<file path="src/rtl/debounce_event_ctrl_if.sv">
// Event handshake between the debouncer event controller and its consumer.
// The controller drives valid/idx/rise; the consumer answers with ready.
interface debounce_event_ctrl_if #(
    parameter int DW = 8
);
    localparam int IW = $clog2(DW);

    logic          evt_valid_o;
    logic          evt_ready_i;
    logic [IW-1:0] evt_idx_o;
    logic          evt_rise_o;

    modport master (
        output evt_valid_o,
        output evt_idx_o,
        output evt_rise_o,
        input  evt_ready_i
    );

    modport slave (
        input  evt_valid_o,
        input  evt_idx_o,
        input  evt_rise_o,
        output evt_ready_i
    );
endinterface

</file>
<file path="src/rtl/debounce_event_ctrl.sv">
// Debouncer bank controller: sample-enable prescaler, per-bit edge capture with
// one pending event per bit, and a round-robin arbiter onto one event port.
module debounce_event_ctrl #(
    parameter int DW       = 8,
    parameter int TICK_DIV = 1000,
    localparam int IW      = $clog2(DW)
) (
    input  logic                   clk,
    input  logic                   rst,
    input  logic                   enable_i,
    input  logic [DW-1:0]          db_in,
    output logic                   en_o,
    debounce_event_ctrl_if.master  evt,
    output logic [DW-1:0]          pend_o,
    output logic                   overflow_o,
    input  logic                   clr_overflow_i
);

    localparam int            CW       = (TICK_DIV > 1) ? $clog2(TICK_DIV) : 1;
    localparam logic [CW-1:0] CNT_LAST = CW'(TICK_DIV - 1);

    typedef enum logic {
        IDLE,
        PRESENT
    } state_t;

    state_t        state_q;
    state_t        state_d;
    logic [CW-1:0] cnt;
    logic          tick;
    logic [DW-1:0] prev;
    logic [DW-1:0] edges;
    logic [DW-1:0] pend;
    logic [DW-1:0] pol;
    logic [DW-1:0] grant_vec;
    logic          grant;
    logic [IW-1:0] grant_idx;
    logic [IW-1:0] ptr;
    logic [IW-1:0] idx_q;
    logic          rise_q;
    logic          overflow;
    logic          ovf_set;

    // The strobe is the terminal count itself, so disabling kills it at once.
    assign tick = enable_i && (cnt == CNT_LAST);
    assign en_o = tick;

    always_ff @(posedge clk or negedge rst) begin
        if (!rst) begin
            cnt <= '0;
        end else if (!enable_i || tick) begin
            cnt <= '0;
        end else begin
            cnt <= cnt + 1'b1;
        end
    end

    assign edges     = db_in ^ prev;
    assign grant_vec = grant ? (DW'(1) << grant_idx) : '0;
    // Only a collision that the arbiter is not draining this cycle loses an event.
    assign ovf_set   = |(edges & pend & ~grant_vec);

    always_comb begin
        state_d   = state_q;
        grant     = 1'b0;
        grant_idx = '0;
        case (state_q)
            IDLE: begin
                for (int k = DW; k >= 1; k--) begin
                    if (pend[IW'((int'(ptr) + k) % DW)]) begin
                        grant     = 1'b1;
                        grant_idx = IW'((int'(ptr) + k) % DW);
                    end
                end
                if (grant) begin
                    state_d = PRESENT;
                end
            end
            PRESENT: begin
                if (evt.evt_ready_i) begin
                    state_d = IDLE;
                end
            end
            default: state_d = IDLE;
        endcase
    end

    always_ff @(posedge clk or negedge rst) begin
        if (!rst) begin
            state_q  <= IDLE;
            prev     <= '0;
            pend     <= '0;
            pol      <= '0;
            ptr      <= IW'(DW - 1);
            idx_q    <= '0;
            rise_q   <= 1'b0;
            overflow <= 1'b0;
        end else begin
            state_q  <= state_d;
            prev     <= db_in;
            pend     <= (pend & ~grant_vec) | edges;
            pol      <= (pol & ~edges) | (db_in & edges);
            overflow <= ovf_set | (overflow & ~clr_overflow_i);
            if (grant) begin
                idx_q  <= grant_idx;
                rise_q <= pol[grant_idx];
                ptr    <= grant_idx;
            end
        end
    end

    assign evt.evt_valid_o = (state_q == PRESENT);
    assign evt.evt_idx_o   = idx_q;
    assign evt.evt_rise_o  = rise_q;
    assign pend_o          = pend;
    assign overflow_o      = overflow;

endmodule

</file>
<file path="src/flat_wrapper.sv">
// flat-port wrapper written by rule: the top's interface ports become plain ports
module debounce_event_ctrl_flat 
#(
    parameter int DW       = 8,
    parameter int TICK_DIV = 1000,
    localparam int IW      = $clog2(DW)
)
  (clk, rst, enable_i, db_in, en_o, pend_o, overflow_o, clr_overflow_i, evt_evt_valid_o, evt_evt_idx_o, evt_evt_rise_o, evt_evt_ready_i);
  debounce_event_ctrl_if #(.DW(DW)) evt_i ();
  input  logic clk;
  input  logic rst;
  input  logic enable_i;
  input  logic [DW-1:0] db_in;
  output logic en_o;
  output logic [DW-1:0] pend_o;
  output logic overflow_o;
  input  logic clr_overflow_i;
  output wire logic [$bits(evt_i.evt_valid_o)-1:0] evt_evt_valid_o;
  output wire logic [$bits(evt_i.evt_idx_o)-1:0] evt_evt_idx_o;
  output wire logic [$bits(evt_i.evt_rise_o)-1:0] evt_evt_rise_o;
  input wire logic [$bits(evt_i.evt_ready_i)-1:0] evt_evt_ready_i;
  assign evt_evt_valid_o = evt_i.evt_valid_o;
  assign evt_evt_idx_o = evt_i.evt_idx_o;
  assign evt_evt_rise_o = evt_i.evt_rise_o;
  assign evt_i.evt_ready_i = evt_evt_ready_i;
  debounce_event_ctrl #(.DW(DW), .TICK_DIV(TICK_DIV)) u_core (.clk(clk), .rst(rst), .enable_i(enable_i), .db_in(db_in), .en_o(en_o), .evt(evt_i), .pend_o(pend_o), .overflow_o(overflow_o), .clr_overflow_i(clr_overflow_i));
endmodule
</file>
<file path="config.mk">
export PLATFORM = asap7
export DESIGN_NAME = debounce_event_ctrl_flat
export DESIGN_NICKNAME = d
export VERILOG_FILES = /design/src/rtl/debounce_event_ctrl_if.sv /design/src/rtl/debounce_event_ctrl.sv /design/src/flat_wrapper.sv
export SDC_FILE = /design/constraint.sdc
export NUM_CORES = 1
export LEC_CHECK = 0
export BUFFER_PORTS_ARGS = -buffer_cell BUFx2_ASAP7_75t_R
export CORE_UTILIZATION = 60
export CORNER = TC
export DETAILED_ROUTE_END_ITERATION = 10
export HOLD_SLACK_MARGIN = 15.0
export PLACE_DENSITY_LB_ADDON = 0.3
export REMOVE_ABC_BUFFERS = 1
export SLEW_MARGIN = 20
export SYNTH_ARGS = -nofsm -noshare
export SYNTH_HDL_FRONTEND = slang
export SYNTH_SLANG_ARGS = --single-unit
</file>
<file path="constraint.sdc">
# times in ps, capacitances in fF
create_clock -name clk -period 610 [get_ports clk]
set_clock_uncertainty 20 [all_clocks]
set_input_delay 61 -clock clk [delete_from_list [all_inputs] [get_ports clk]]
set_output_delay 61 -clock clk [all_outputs]
set_load 0.5 [all_outputs]
</file>
Yosys cells after proc, flatten, opt, wreduce, memory -nomap -nowiden:

Cells that the tools add are included.

* output and inout bits: 15
* input port bits: 13
* flip-flop bits (word level): 43

* mux-type cells: 50
* eq/ne operators: 1
* shifts and indexed selects: 1
* $add $sub $neg: 9
* $lt $le $gt $ge: 9
* reduce and logical (&&, ||, !) cells: 4
* bitwise gates (word level): 14

Operator list (count)
* $and 8x8->8: 5
* $lt 3x5->1 const B: 8
* $mux 1: 29
* $bmux 1 s3: 9
* $mux 3: 9
* $not 8->8: 2
* $or 8x8->8: 2
* $add 3x3->3 const B: 4
* $add 10x1->10 const B: 1
* $eq 10x10->1 const B: 1
* $mux 10: 1
* $mux 8: 1
* $reduce_or 8->1: 1
* $shl 1x3->8 const A: 1
* $xor 8x8->8: 1
* $add 3x1->3 const B: 2
* $add 3x2->3 const B: 2
* $lt 3x4->1 const B: 1
* $not 1->1: 2
* $pmux 1 s2: 1
* $and 1x1->1: 1
* $logic_and 1x1->1: 1
* $logic_not 1->1: 1
* $logic_or 1x1->1: 1
* $or 1x1->1: 1

Longest topological paths before layout:

Gate-level depths: netlist of run 1.

* depth in word-level cells: 19
* gate-level depth with buffers: 13
* mapped depth without buffers: 10

Worst setup path before layout of run 1:

Ideal clock, no wire load.

* path kind: register -> register
* start: register u_core.ptr[0]
* end: register u_core.overflow, in the netlist u_core.overflow_o
* library setup time: 8.2 ps
* slack: 149.0 ps
* stages on the path, launching flop included: 13
* buffers on the path: 3
* period minus slack after synthesis: 461.0 ps
* arrival: 432.8 ps
* required time: 581.8 ps
* cell sequence: DFFASRHQNx1 > BUFx3 > BUFx3 > OA211x2 > OR3x1 > AND3x1 > OR5x1 > AO21x1 > AND3x1 > BUFx2 > OA31x2 > AO32x1 > OR5x1

* longest elaborated chain between the ends: 19

Ends and longest elaborated chain
* from (decl): line debounce_event_ctrl.sv:38 `logic [IW-1:0] ptr;`
* from (signal assigned): line debounce_event_ctrl.sv:94 `ptr <= IW'(DW - 1);`
* from (signal assigned): line debounce_event_ctrl.sv:107 `ptr <= grant_idx;`
* $add 3x1->3: line debounce_event_ctrl.sv:70, debounce_event_ctrl.sv:72
* $bmux 1 s3: line debounce_event_ctrl.sv:70 `if (pend[IW'((int'(ptr) + k) % DW)]) begin`
* $mux 1 (not written as such) (2 in series): line debounce_event_ctrl.sv:70
* $mux 3 or $mux 1 (tied branches) (8 in series): line debounce_event_ctrl.sv:70
* $mux 3 or $mux 1 (tied branches): line debounce_event_ctrl.sv:67 `case (state_q)`
* $shl 1x3->8 or $mux 1 (tied branches): line debounce_event_ctrl.sv:59, debounce_event_ctrl.sv:67
* $mux 8 (*): line debounce_event_ctrl.sv:59 `assign grant_vec = grant ? (DW'(1) << grant_idx) : '0;`
* $not 8->8 (*): line debounce_event_ctrl.sv:61 `assign ovf_set = |(edges & pend & ~grant_vec);`
* $and 8x8->8 (*): line debounce_event_ctrl.sv:61
* $reduce_or 8->1 (*): line debounce_event_ctrl.sv:61
* $or 1x1->1 (*): line debounce_event_ctrl.sv:103 `overflow <= ovf_set | (overflow & ~clr_overflow_i);`
* to (signal assigned): line debounce_event_ctrl.sv:103
* to (decl): line debounce_event_ctrl.sv:41 `logic overflow;`

Mark *: on every way between the ends. The rest lies on a longest branch, timed or not. The select of a mux whose other input is x is not followed.
A chain may end at the register's enable or synchronous reset.

Worst setup path in the final report of run 1:

* start: register u_core.ptr[1]
* end: register u_core.overflow, in the netlist u_core.overflow_o

The elaborated chain is that of the path after synthesis.

==> results by group, run 1 <==
Placed design
  – Placed cell count: roughly 420
  – Final estimated routing congestion in global placement: 0.5958
  – Count of port buffers added during placement: 27
  – Final HPWL DP: 607.2 µm

STA
  – Sum of negative setup slack: 0 ps
  – Endpoints failing setup: 0
  – Final Hold Viols: 0
  – Highest clock rate: 1895 MHz
  – Number of slew-limit violations in the final report: 0
  – Normalized max-slew margin: 0.3738
  – Clock period minus final worst setup slack: 527.7 ps
  – Fraction of the cycle the final worst path needs: 0.8651
  – RSZ-0062 raised after global routing: false
  – Hold slack final: 22.75 ps
  – Slew at the pin closest to its max-slew limit: 200.4 ps

Setup path
  – Crit path capture type: flop
  – Req. time, crit path: 642 ps
  – Highest-delay cell along the critical path: DFFASRHQNx1_ASAP7_75t_R
  – Series of cell instances along the critical path: INVx4 -> OA211x2 -> OR3x1 -> OA211x2 -> OR5x1 -> AO21x1 -> AND3x1 -> OR3x1 -> AO32x1 -> OR5x1
  – Crit Path Max Fanout: 12
  – Worst path buffer plus inverter count: 1
  – Crit-path leading delay family: simple AND/OR/NAND/NOR gates
  – Critical path type: flop to flop
  – Delay contributed by the slowest stage of the critical path: 106 ps
  – Data arrival time of the critical path: 560 ps
  – Nature of the critical path startpoint: flop

Finish
  – Final net count: 408
  – Area used by multi-input combinational logic: 23.88 µm²
  – Register area: roughly 16 µm²
  – Inserted Diodes: 0
  – Proportion of layout cells with a drive suffix above 1: 0.3939
  – Number of fillers in the final layout: 323
  – Non-Filler Instances: between 400 and 500
  – Area growth syn-to-layout: 17.86%

Die
  – Total Die Area: 109.1 µm²
  – Die Height: 10.44 µm
  – Initial standard-cell utilization of the core: 0.6310
  – Area of the core: slightly below 70 µm²
  – IO Count: 28
  – Width of the die: 10.44 µm
  – Standard-cell rows: 30

Clocking
  – Max H-tree Level: 2
  – Clock root cell: BUFx2_ASAP7_75t_R
  – Number of buffers created by CTS: 5
  – Post-CTS Repair Setup Buffers: 0
  – Clock latency reported for the late side of the worst-skew pair: 56 ps
  – Clock slew at reported path FFs: 41 ps
  – Number of instances resized during post-cts repair: 0
  – Clock tree from TritonCTS: built
  – Maximum root-to-sink buffer count: 2
  – Clock sinks: 43
  – Post-CTS Hold Fix Bufs: 22

Power
  – Sw Ratio: 0.4755
  – Power per cell area: 11620 nW/µm²
  – Combinational fraction of design power: 0.731
  – Sequential power share: 0.192
  – Switching component of the power: 278.6 µW
  – Worst-case vdd ir drop: 0.004573 V
  – Clock power frac: 0.077
  – Leak Pwr: between 0.03 and 0.04 µW
  – Internal power: 307.2 µW

Synth
  – Number of instances in the synthesized netlist: 296
  – FF+latch count, synth: 43
  – Syn Std Cell Area: 42.78 µm²
  – Post-synth ARST share: 1.000
  – Commonest register cell after synthesis: DFFASRHQNx1_ASAP7_75t_R
  – Warnings from Yosys: 1
  – Sequential-to-total area share from yosys stat: 0.3810
  – Mean instance size in the synthesized netlist: 0.1445 µm²
  – Library cells used by synthesis: between 40 and 50

Routing
  – Vias post-DR: 3158
  – Drt pass-1 iters: 3
  – Average detailed-routed wire length per instance: 1.765 µm
  – Number of design rule violations left after detail routing: 0
  – Post-Route WL: 805 µm
  – Detailed-route vias per instance: around 6.9
  – Count of routing violations after the opening detailed-route iteration: 97
  – Remaining antenna violation count after routing: 0

Run status
  – Outcome: finished clean

Worst hold path
  – Path type of the worst min-delay path: primary input to async pin

Flow run
  – Max-cap violations: 0

Global routing
  – Global-route wire length before repair: between 1 and 1.5 mm
  – Global-route congestion overflow total: 0
  – GRT Util Overall: 0.09247
  – Pin count of the biggest net entering global routing: 44
  – Vias in the first global route: 2841
-- final cells by class --
class,count,share of cell area
Clock inverter,1,0.001735
Multi-Input combinational cell,211,0.4737
Timing Repair Buffer,61,0.08936
Sequential cell,43,0.3233
Tap cell,60,0.03470
Clock buffer,7,0.01272
Tie cell,43,0.03730
Inverter,30,0.02718
-- synthesized netlist by cell type (3+ instances only) --
cell type                 n  area share
AOI211x1_ASAP7_75t_R      7       0.029
OA211x2_ASAP7_75t_R      14       0.038
BUFx3_ASAP7_75t_R         3      0.0061
AND3x1_ASAP7_75t_R       15       0.031
AND2x2_ASAP7_75t_R       13       0.027
AOI221x1_ASAP7_75t_R      3       0.014
DFFASRHQNx1_ASAP7_75t_R  43        0.38
OA21x2_ASAP7_75t_R       12       0.029
XOR2x2_ASAP7_75t_R        7       0.026
NAND2x1_ASAP7_75t_R      21       0.043
AND4x1_ASAP7_75t_R        4      0.0095
INVx1_ASAP7_75t_R        28       0.029
AO21x1_ASAP7_75t_R       17       0.035
MAJx2_ASAP7_75t_R         8       0.025
BUFx2_ASAP7_75t_R         5      0.0085
OAI21x1_ASAP7_75t_R       9       0.025
OR3x1_ASAP7_75t_R        24       0.049
OR5x1_ASAP7_75t_R         3      0.0082
XNOR2x2_ASAP7_75t_R      10       0.037
OR2x2_ASAP7_75t_R        13       0.027
AOI21x1_ASAP7_75t_R       5       0.014
NOR2x1_ASAP7_75t_R        4      0.0082
-- sequential cells by signal, summed over array words and instances (netlist names) --
register and cells:
u_core.cnt 10, u_core.pend_o 8, u_core.pol 8, u_core.prev 8, u_core.evt.evt_idx_o 3, u_core.ptr 3, u_core.evt.evt_rise_o 1, u_core.evt.evt_valid_o 1
u_core.overflow_o 1
-- worst register-to-register path: stages, from the launching register on --
cell,delay (ps)
DFFASRHQNx1_ASAP7_75t_R,106
INVx4_ASAP7_75t_R,32
OA211x2_ASAP7_75t_R,54
OR3x1_ASAP7_75t_R,37
OA211x2_ASAP7_75t_R,38
OR5x1_ASAP7_75t_R,47
AO21x1_ASAP7_75t_R,29
AND3x1_ASAP7_75t_R,45
OR3x1_ASAP7_75t_R,43
AO32x1_ASAP7_75t_R,32
OR5x1_ASAP7_75t_R,41
-- power groups by stage --
stage                     Sequential [µW]  Clock [µW]  Combinational (µW)
after floorplan                       125           0                 348
after global placement                115           0                 418
after detailed placement              115           0                 419
after CTS                             112        45.6                 423
after global routing                  114        48.4                 445
final                                 112        45.2                 428
-- path summary, 6_finish.rpt --
path	slack, ps	depth (start not counted)	startpoint	endpoint
max in group asynchronous	446	2	rst	u_core.ptr[1]
worst min-delay path	23	2	rst	u_core.cnt[9]
worst max register to register	82	10	u_core.ptr[1]	u_core.overflow_o
worst min register to register	41	1	u_core.pend_o[6]	u_core.pend_o[6]
min in group clk	31	3	clr_overflow_i	u_core.overflow_o
worst max-delay path	82	10	u_core.ptr[1]	u_core.overflow_o
-- cells by family (layout without fill, tap and decap cells) --
| family | Yosys count | after routing | synth area share |
|---|---|---|---|
| adder cells (fa/ha/maj) | 8 | 8 | 0.02454 |
| other | 1 | 43 | 0.001022 |
| buffers and inverters | 41 | 99 | 0.05965 |
| XOR/XNOR | 17 | 17 | 0.06374 |
| AO/OA/AOI/OAI | 81 | 81 | 0.2423 |
| AND/OR/NAND/NOR | 105 | 105 | 0.2277 |
| flip-flops | 43 | 43 | 0.3810 |
-- placed cells by master (no fill, tap or decap), types with 10 or more instances in the layout --
cell type / instances
AO21x1_ASAP7_75t_R: 17
BUFx2_ASAP7_75t_R: 63
OR2x2_ASAP7_75t_R: 13
XNOR2x2_ASAP7_75t_R: 10
OA211x2_ASAP7_75t_R: 14
INVx1_ASAP7_75t_R: 28
NAND2x1_ASAP7_75t_R: 21
OA21x2_ASAP7_75t_R: 12
AND3x1_ASAP7_75t_R: 15
AND2x2_ASAP7_75t_R: 13
DFFASRHQNx1_ASAP7_75t_R: 43
OR3x1_ASAP7_75t_R: 24
TIEHIx1_ASAP7_75t_R: 43
-- layer usage --
metal	share of wire	track usage	wire, µm
M4	0.098	0.02130	79
M3	0.52	0.1969	422
M5	0.024	0.02444	19
M6	0	0	0
M7	0	0	0
M2	0.35	0.2066	284
-- through the flow --
step	worst slack (ps)	utilization	instance area [µm²]	power (µW)
after floorplan	57.60	-	43.43	473.5
after global placement	102.9	0.7006	47.50	532.3
after detailed placement	96.65	0.7006	47.50	534.0
after CTS	89.34	0.7351	49.83	580.6
after global routing	78.09	0.7437	50.42	606.9
final	82.31	0.7437	50.42	585.9
No activity file was read; power rests on OpenSTA's default activity.
==> run 2, diff against run 1 <==
--- a/config.mk
+++ b/config.mk
@@ -5,9 +5,10 @@
 export SDC_FILE = /design/constraint.sdc
 export NUM_CORES = 1
 export LEC_CHECK = 0
-export BUFFER_PORTS_ARGS = -buffer_cell BUFx2_ASAP7_75t_R
+export BUFFER_PORTS_ARGS = -buffer_cell BUFx4_ASAP7_75t_R
 export CORE_UTILIZATION = 60
 export CORNER = TC
+export CTS_CLUSTER_DIAMETER = 8
 export DETAILED_ROUTE_END_ITERATION = 10
 export HOLD_SLACK_MARGIN = 15.0
 export PLACE_DENSITY_LB_ADDON = 0.3
==> run 2 against run 1 <==
Sequential share of layout area shrank 0.13 points. Sequential power barely moved. Fmax decreased by 0.67%. Clock power down 1%. Final area up 0.41%. Flip-flop and latch count unchanged. Hold slack got worse by 1.4 ps. First-iteration DRC count up 8.2%. Routed wire length increased by 3.1%. Via count is 1.4% higher. Die area did not move. Power grew 1.2%. Critical endpoint unchanged. Largest cell class unchanged. Largest power group unchanged. Highest routed layer unchanged.
==> results by group, run 2 (same netlist as run 1, synthesis figures left out) <==
Worst hold path
  – Hold endpoint: u_core.cnt[2]
  – Count of cells along the worst hold path: 3
  – Start point of the worst min-delay path: enable_i
  – Path type of the worst min-delay path: primary input to flop

Routing
  – Count of routing violations after the opening detailed-route iteration: 105 (+8.2%)
  – Vias post-DR: 3203 (+1.4%)
  – Remaining antenna violation count after routing: 0 (unchanged)
  – Length of routed M3 wiring: 447 µm (+5.9%)
  – Top layer reached by signal wires: M5
  – Total M4 wirelength after detailed routing: 83 µm (+5.1%)
  – WL M2: 278 µm (-2.1%)
  – Detailed-route vias per instance: 7.150 (+3.2%)
  – Number of design rule violations left after detail routing: 0 (unchanged)
  – Drt pass-1 iters: 4 (+1)
  – Average detailed-routed wire length per instance: 1.853 µm (+4.9%)
  – Post-Route WL: 830 µm (+3.1%)

Die
  – Area of the core: 67.80 µm² (unchanged)
  – IO Count: 28 (unchanged)
  – Standard-cell rows: 30 (unchanged)
  – Die Height: 10.44 µm (unchanged)
  – Total Die Area: 109.1 µm² (unchanged)
  – Width of the die: 10.44 µm (unchanged)
  – Initial standard-cell utilization of the core: 0.6310 (unchanged)

STA
  – Endpoints failing setup: 0 (unchanged)
  – Sum of negative setup slack: 0 ps (unchanged)
  – RSZ-0062 raised after global routing: false
  – Final Hold Viols: 0 (unchanged)
  – Clock period minus final worst setup slack: 531.2 ps (+3.557 ps)
  – Slew at the pin closest to its max-slew limit: 101.3 ps (-99.08 ps)
  – Fraction of the cycle the final worst path needs: 0.8709 (+0.005830)
  – Hold slack final: 21.36 ps (-1.381 ps)
  – Number of slew-limit violations in the final report: 0 (unchanged)
  – Highest clock rate: 1882 MHz (-0.67%)
  – Normalized max-slew margin: 0.6834 (+0.3096)

Setup path
  – Req. time, crit path: 641 ps (about the same)
  – Startpoint of the worst register-to-register path: u_core.ptr[0]
  – Crit path capture type: flop
  – R2r endpoint: u_core.overflow_o
  – Nature of the critical path startpoint: flop
  – Series of cell instances along the critical path: BUFx3 -> NAND2x1 -> OA211x2 -> OR3x1 -> OA211x2 -> OR5x1 -> AO21x1 -> AND3x1 -> OR3x1 -> AO32x1 -> OR5x1
  – Crit-path leading delay family: simple AND/OR/NAND/NOR gates
  – Data arrival time of the critical path: 562 ps (+2 ps)
  – Reg2reg setup slack: 79 ps (-4 ps)
  – Crit Path Max Fanout: 12 (unchanged)
  – Highest-delay cell along the critical path: DFFASRHQNx1_ASAP7_75t_R
  – R2R cell count: 11 (+1)
  – Delay contributed by the slowest stage of the critical path: 90 ps (-16 ps)
  – Worst path buffer plus inverter count: 1 (unchanged)
  – Critical path type: flop to flop

Finish
  – Proportion of layout cells with a drive suffix above 1: 0.3814 (-0.01250)
  – Area growth syn-to-layout: 18.34%
  – Area used by multi-input combinational logic: 23.88 µm² (unchanged)
  – Final net count: 400 (-2.0%)
  – Largest reg by FF count: u_core.cnt
  – Non-Filler Instances: 448 (-1.8%)
  – Max FFs per register: 10 (unchanged)
  – Register area: 16.30 µm² (unchanged)
  – Post-route cell area: 50.62 µm² (+0.41%)
  – Number of fillers in the final layout: 356 (+10%)
  – Inserted Diodes: 0 (unchanged)
  – Highest-count cells in the layout ignoring fill and taps: DFFASRHQNx1_ASAP7_75t_R, TIEHIx1_ASAP7_75t_R, INVx1_ASAP7_75t_R, BUFx2_ASAP7_75t_R, BUFx4_ASAP7_75t_R

Flow run
  – Max-cap violations: 0 (unchanged)

Clocking
  – Clock sinks: 43 (unchanged)
  – Number of instances resized during post-cts repair: 0 (unchanged)
  – Clock tree from TritonCTS: built
  – Number of buffers created by CTS: 5 (unchanged)
  – Max H-tree Level: 2 (unchanged)
  – Maximum root-to-sink buffer count: 2 (unchanged)
  – Post-CTS Repair Setup Buffers: 0 (unchanged)
  – Clock root cell: BUFx2_ASAP7_75t_R
  – Clock slew at reported path FFs: 40 ps (about the same)
  – Clock latency reported for the late side of the worst-skew pair: 55 ps (about the same)

Power
  – Power per cell area: 11710 nW/µm² (+0.76%)
  – Internal power: 314.1 µW (+2.2%)
  – Worst-case vdd ir drop: 0.004246 V (-7.2%)
  – Combinational fraction of design power: 0.731 (about the same)
  – Clock power frac: 0.075 (-0.002)
  – Leak Pwr: 0.03450 µW (+3.8%)
  – Switching component of the power: 278.6 µW (about the same)
  – Power, Total: 592.7 µW (+1.2%)
  – Sequential power share: 0.193 (about the same)
  – Sw Ratio: 0.4701 (-0.005487)

Global routing
  – Pin count of the biggest net entering global routing: 30 (-32%)
  – Global-route congestion overflow total: 0 (unchanged)
  – Global-route wire length before repair: 1.368 mm (+4.0%)
  – GRT Util Overall: 0.09614 (+0.003662)
  – Vias in the first global route: 2933 (+3.2%)

Placed design
  – Count of port buffers added during placement: 27 (unchanged)
  – Final estimated routing congestion in global placement: 0.5881 (-1.3%)
  – Total placed instance area: 48.29 µm² (+1.7%)
  – Placed cell count: 418 (unchanged)
  – Final HPWL DP: 635.9 µm (+4.7%)

Run status
  – Outcome: finished clean
-- run 2: cell types whose count changed in the layout (fill, tap and decap cells not counted) --
cell	previous run	this run
BUFx4_ASAP7_75t_R	0	27
BUFx2_ASAP7_75t_R	63	28
-- run 2: power groups by stage --
stage	clock (µW)	combinational (µW)	sequential [µW]
after floorplan	0	348	125
after global placement	0	424	116
after detailed placement	0	427	117
after CTS	44.6	430	114
after global routing	47.2	450	116
final	44.6	434	115
-- run 2: layout make-up --
cell class              instances  share of cell area
clock buffers                   7             0.01267
clock inverters                 1            0.001728
inverters                      30             0.02707
multi-input cells             211              0.4718
flip-flops and latches         43              0.3220
well taps                      60             0.03456
tie cells                      43             0.03715
repair buffers                 53             0.09303
-- run 2: what timing repair did --
item,CTS,global route
endpoints found under the hold margin,62,0
hold buffers,22,0
setup endpoints to repair,0,0
-- run 2: metrics by stage --
step                utilization  worst slack [ps]
floorplan                     -             57.60
global placement         0.7123             100.5
detailed placement       0.7123             93.02
CTS                      0.7467             83.77
global route             0.7467             66.27
finish                   0.7467             78.75
-- run 2: layer usage --
| layer | GRT usage | vias to the layer above |
|---|---|---|
| M7 | 0 | - |
| M6 | 0 | 0 |
| M5 | 0.02405 | 0 |
| M4 | 0.02020 | 24 |
| M3 | 0.2131 | 229 |
| M2 | 0.2078 | 1764 |
| M1 | - | 1186 |
-- run 2: worst max-delay path by stage --
stage / from / to / slack, ps / cells past startpoint
after floorplan: u_core.ptr[0] / u_core.overflow_o / 58 / 10
after global placement: u_core.ptr[0] / u_core.overflow_o / 100 / 11
after detailed placement: u_core.ptr[0] / u_core.overflow_o / 93 / 11
after CTS: u_core.ptr[0] / u_core.overflow_o / 84 / 11
after global routing: u_core.ptr[0] / u_core.overflow_o / 66 / 11
final: u_core.ptr[0] / u_core.overflow_o / 79 / 11
-- run 2: tightest hold or removal path, cell delays in order --
cell	delay (ps)
BUFx2_ASAP7_75t_R	15
BUFx4_ASAP7_75t_R	27
AND3x1_ASAP7_75t_R	16
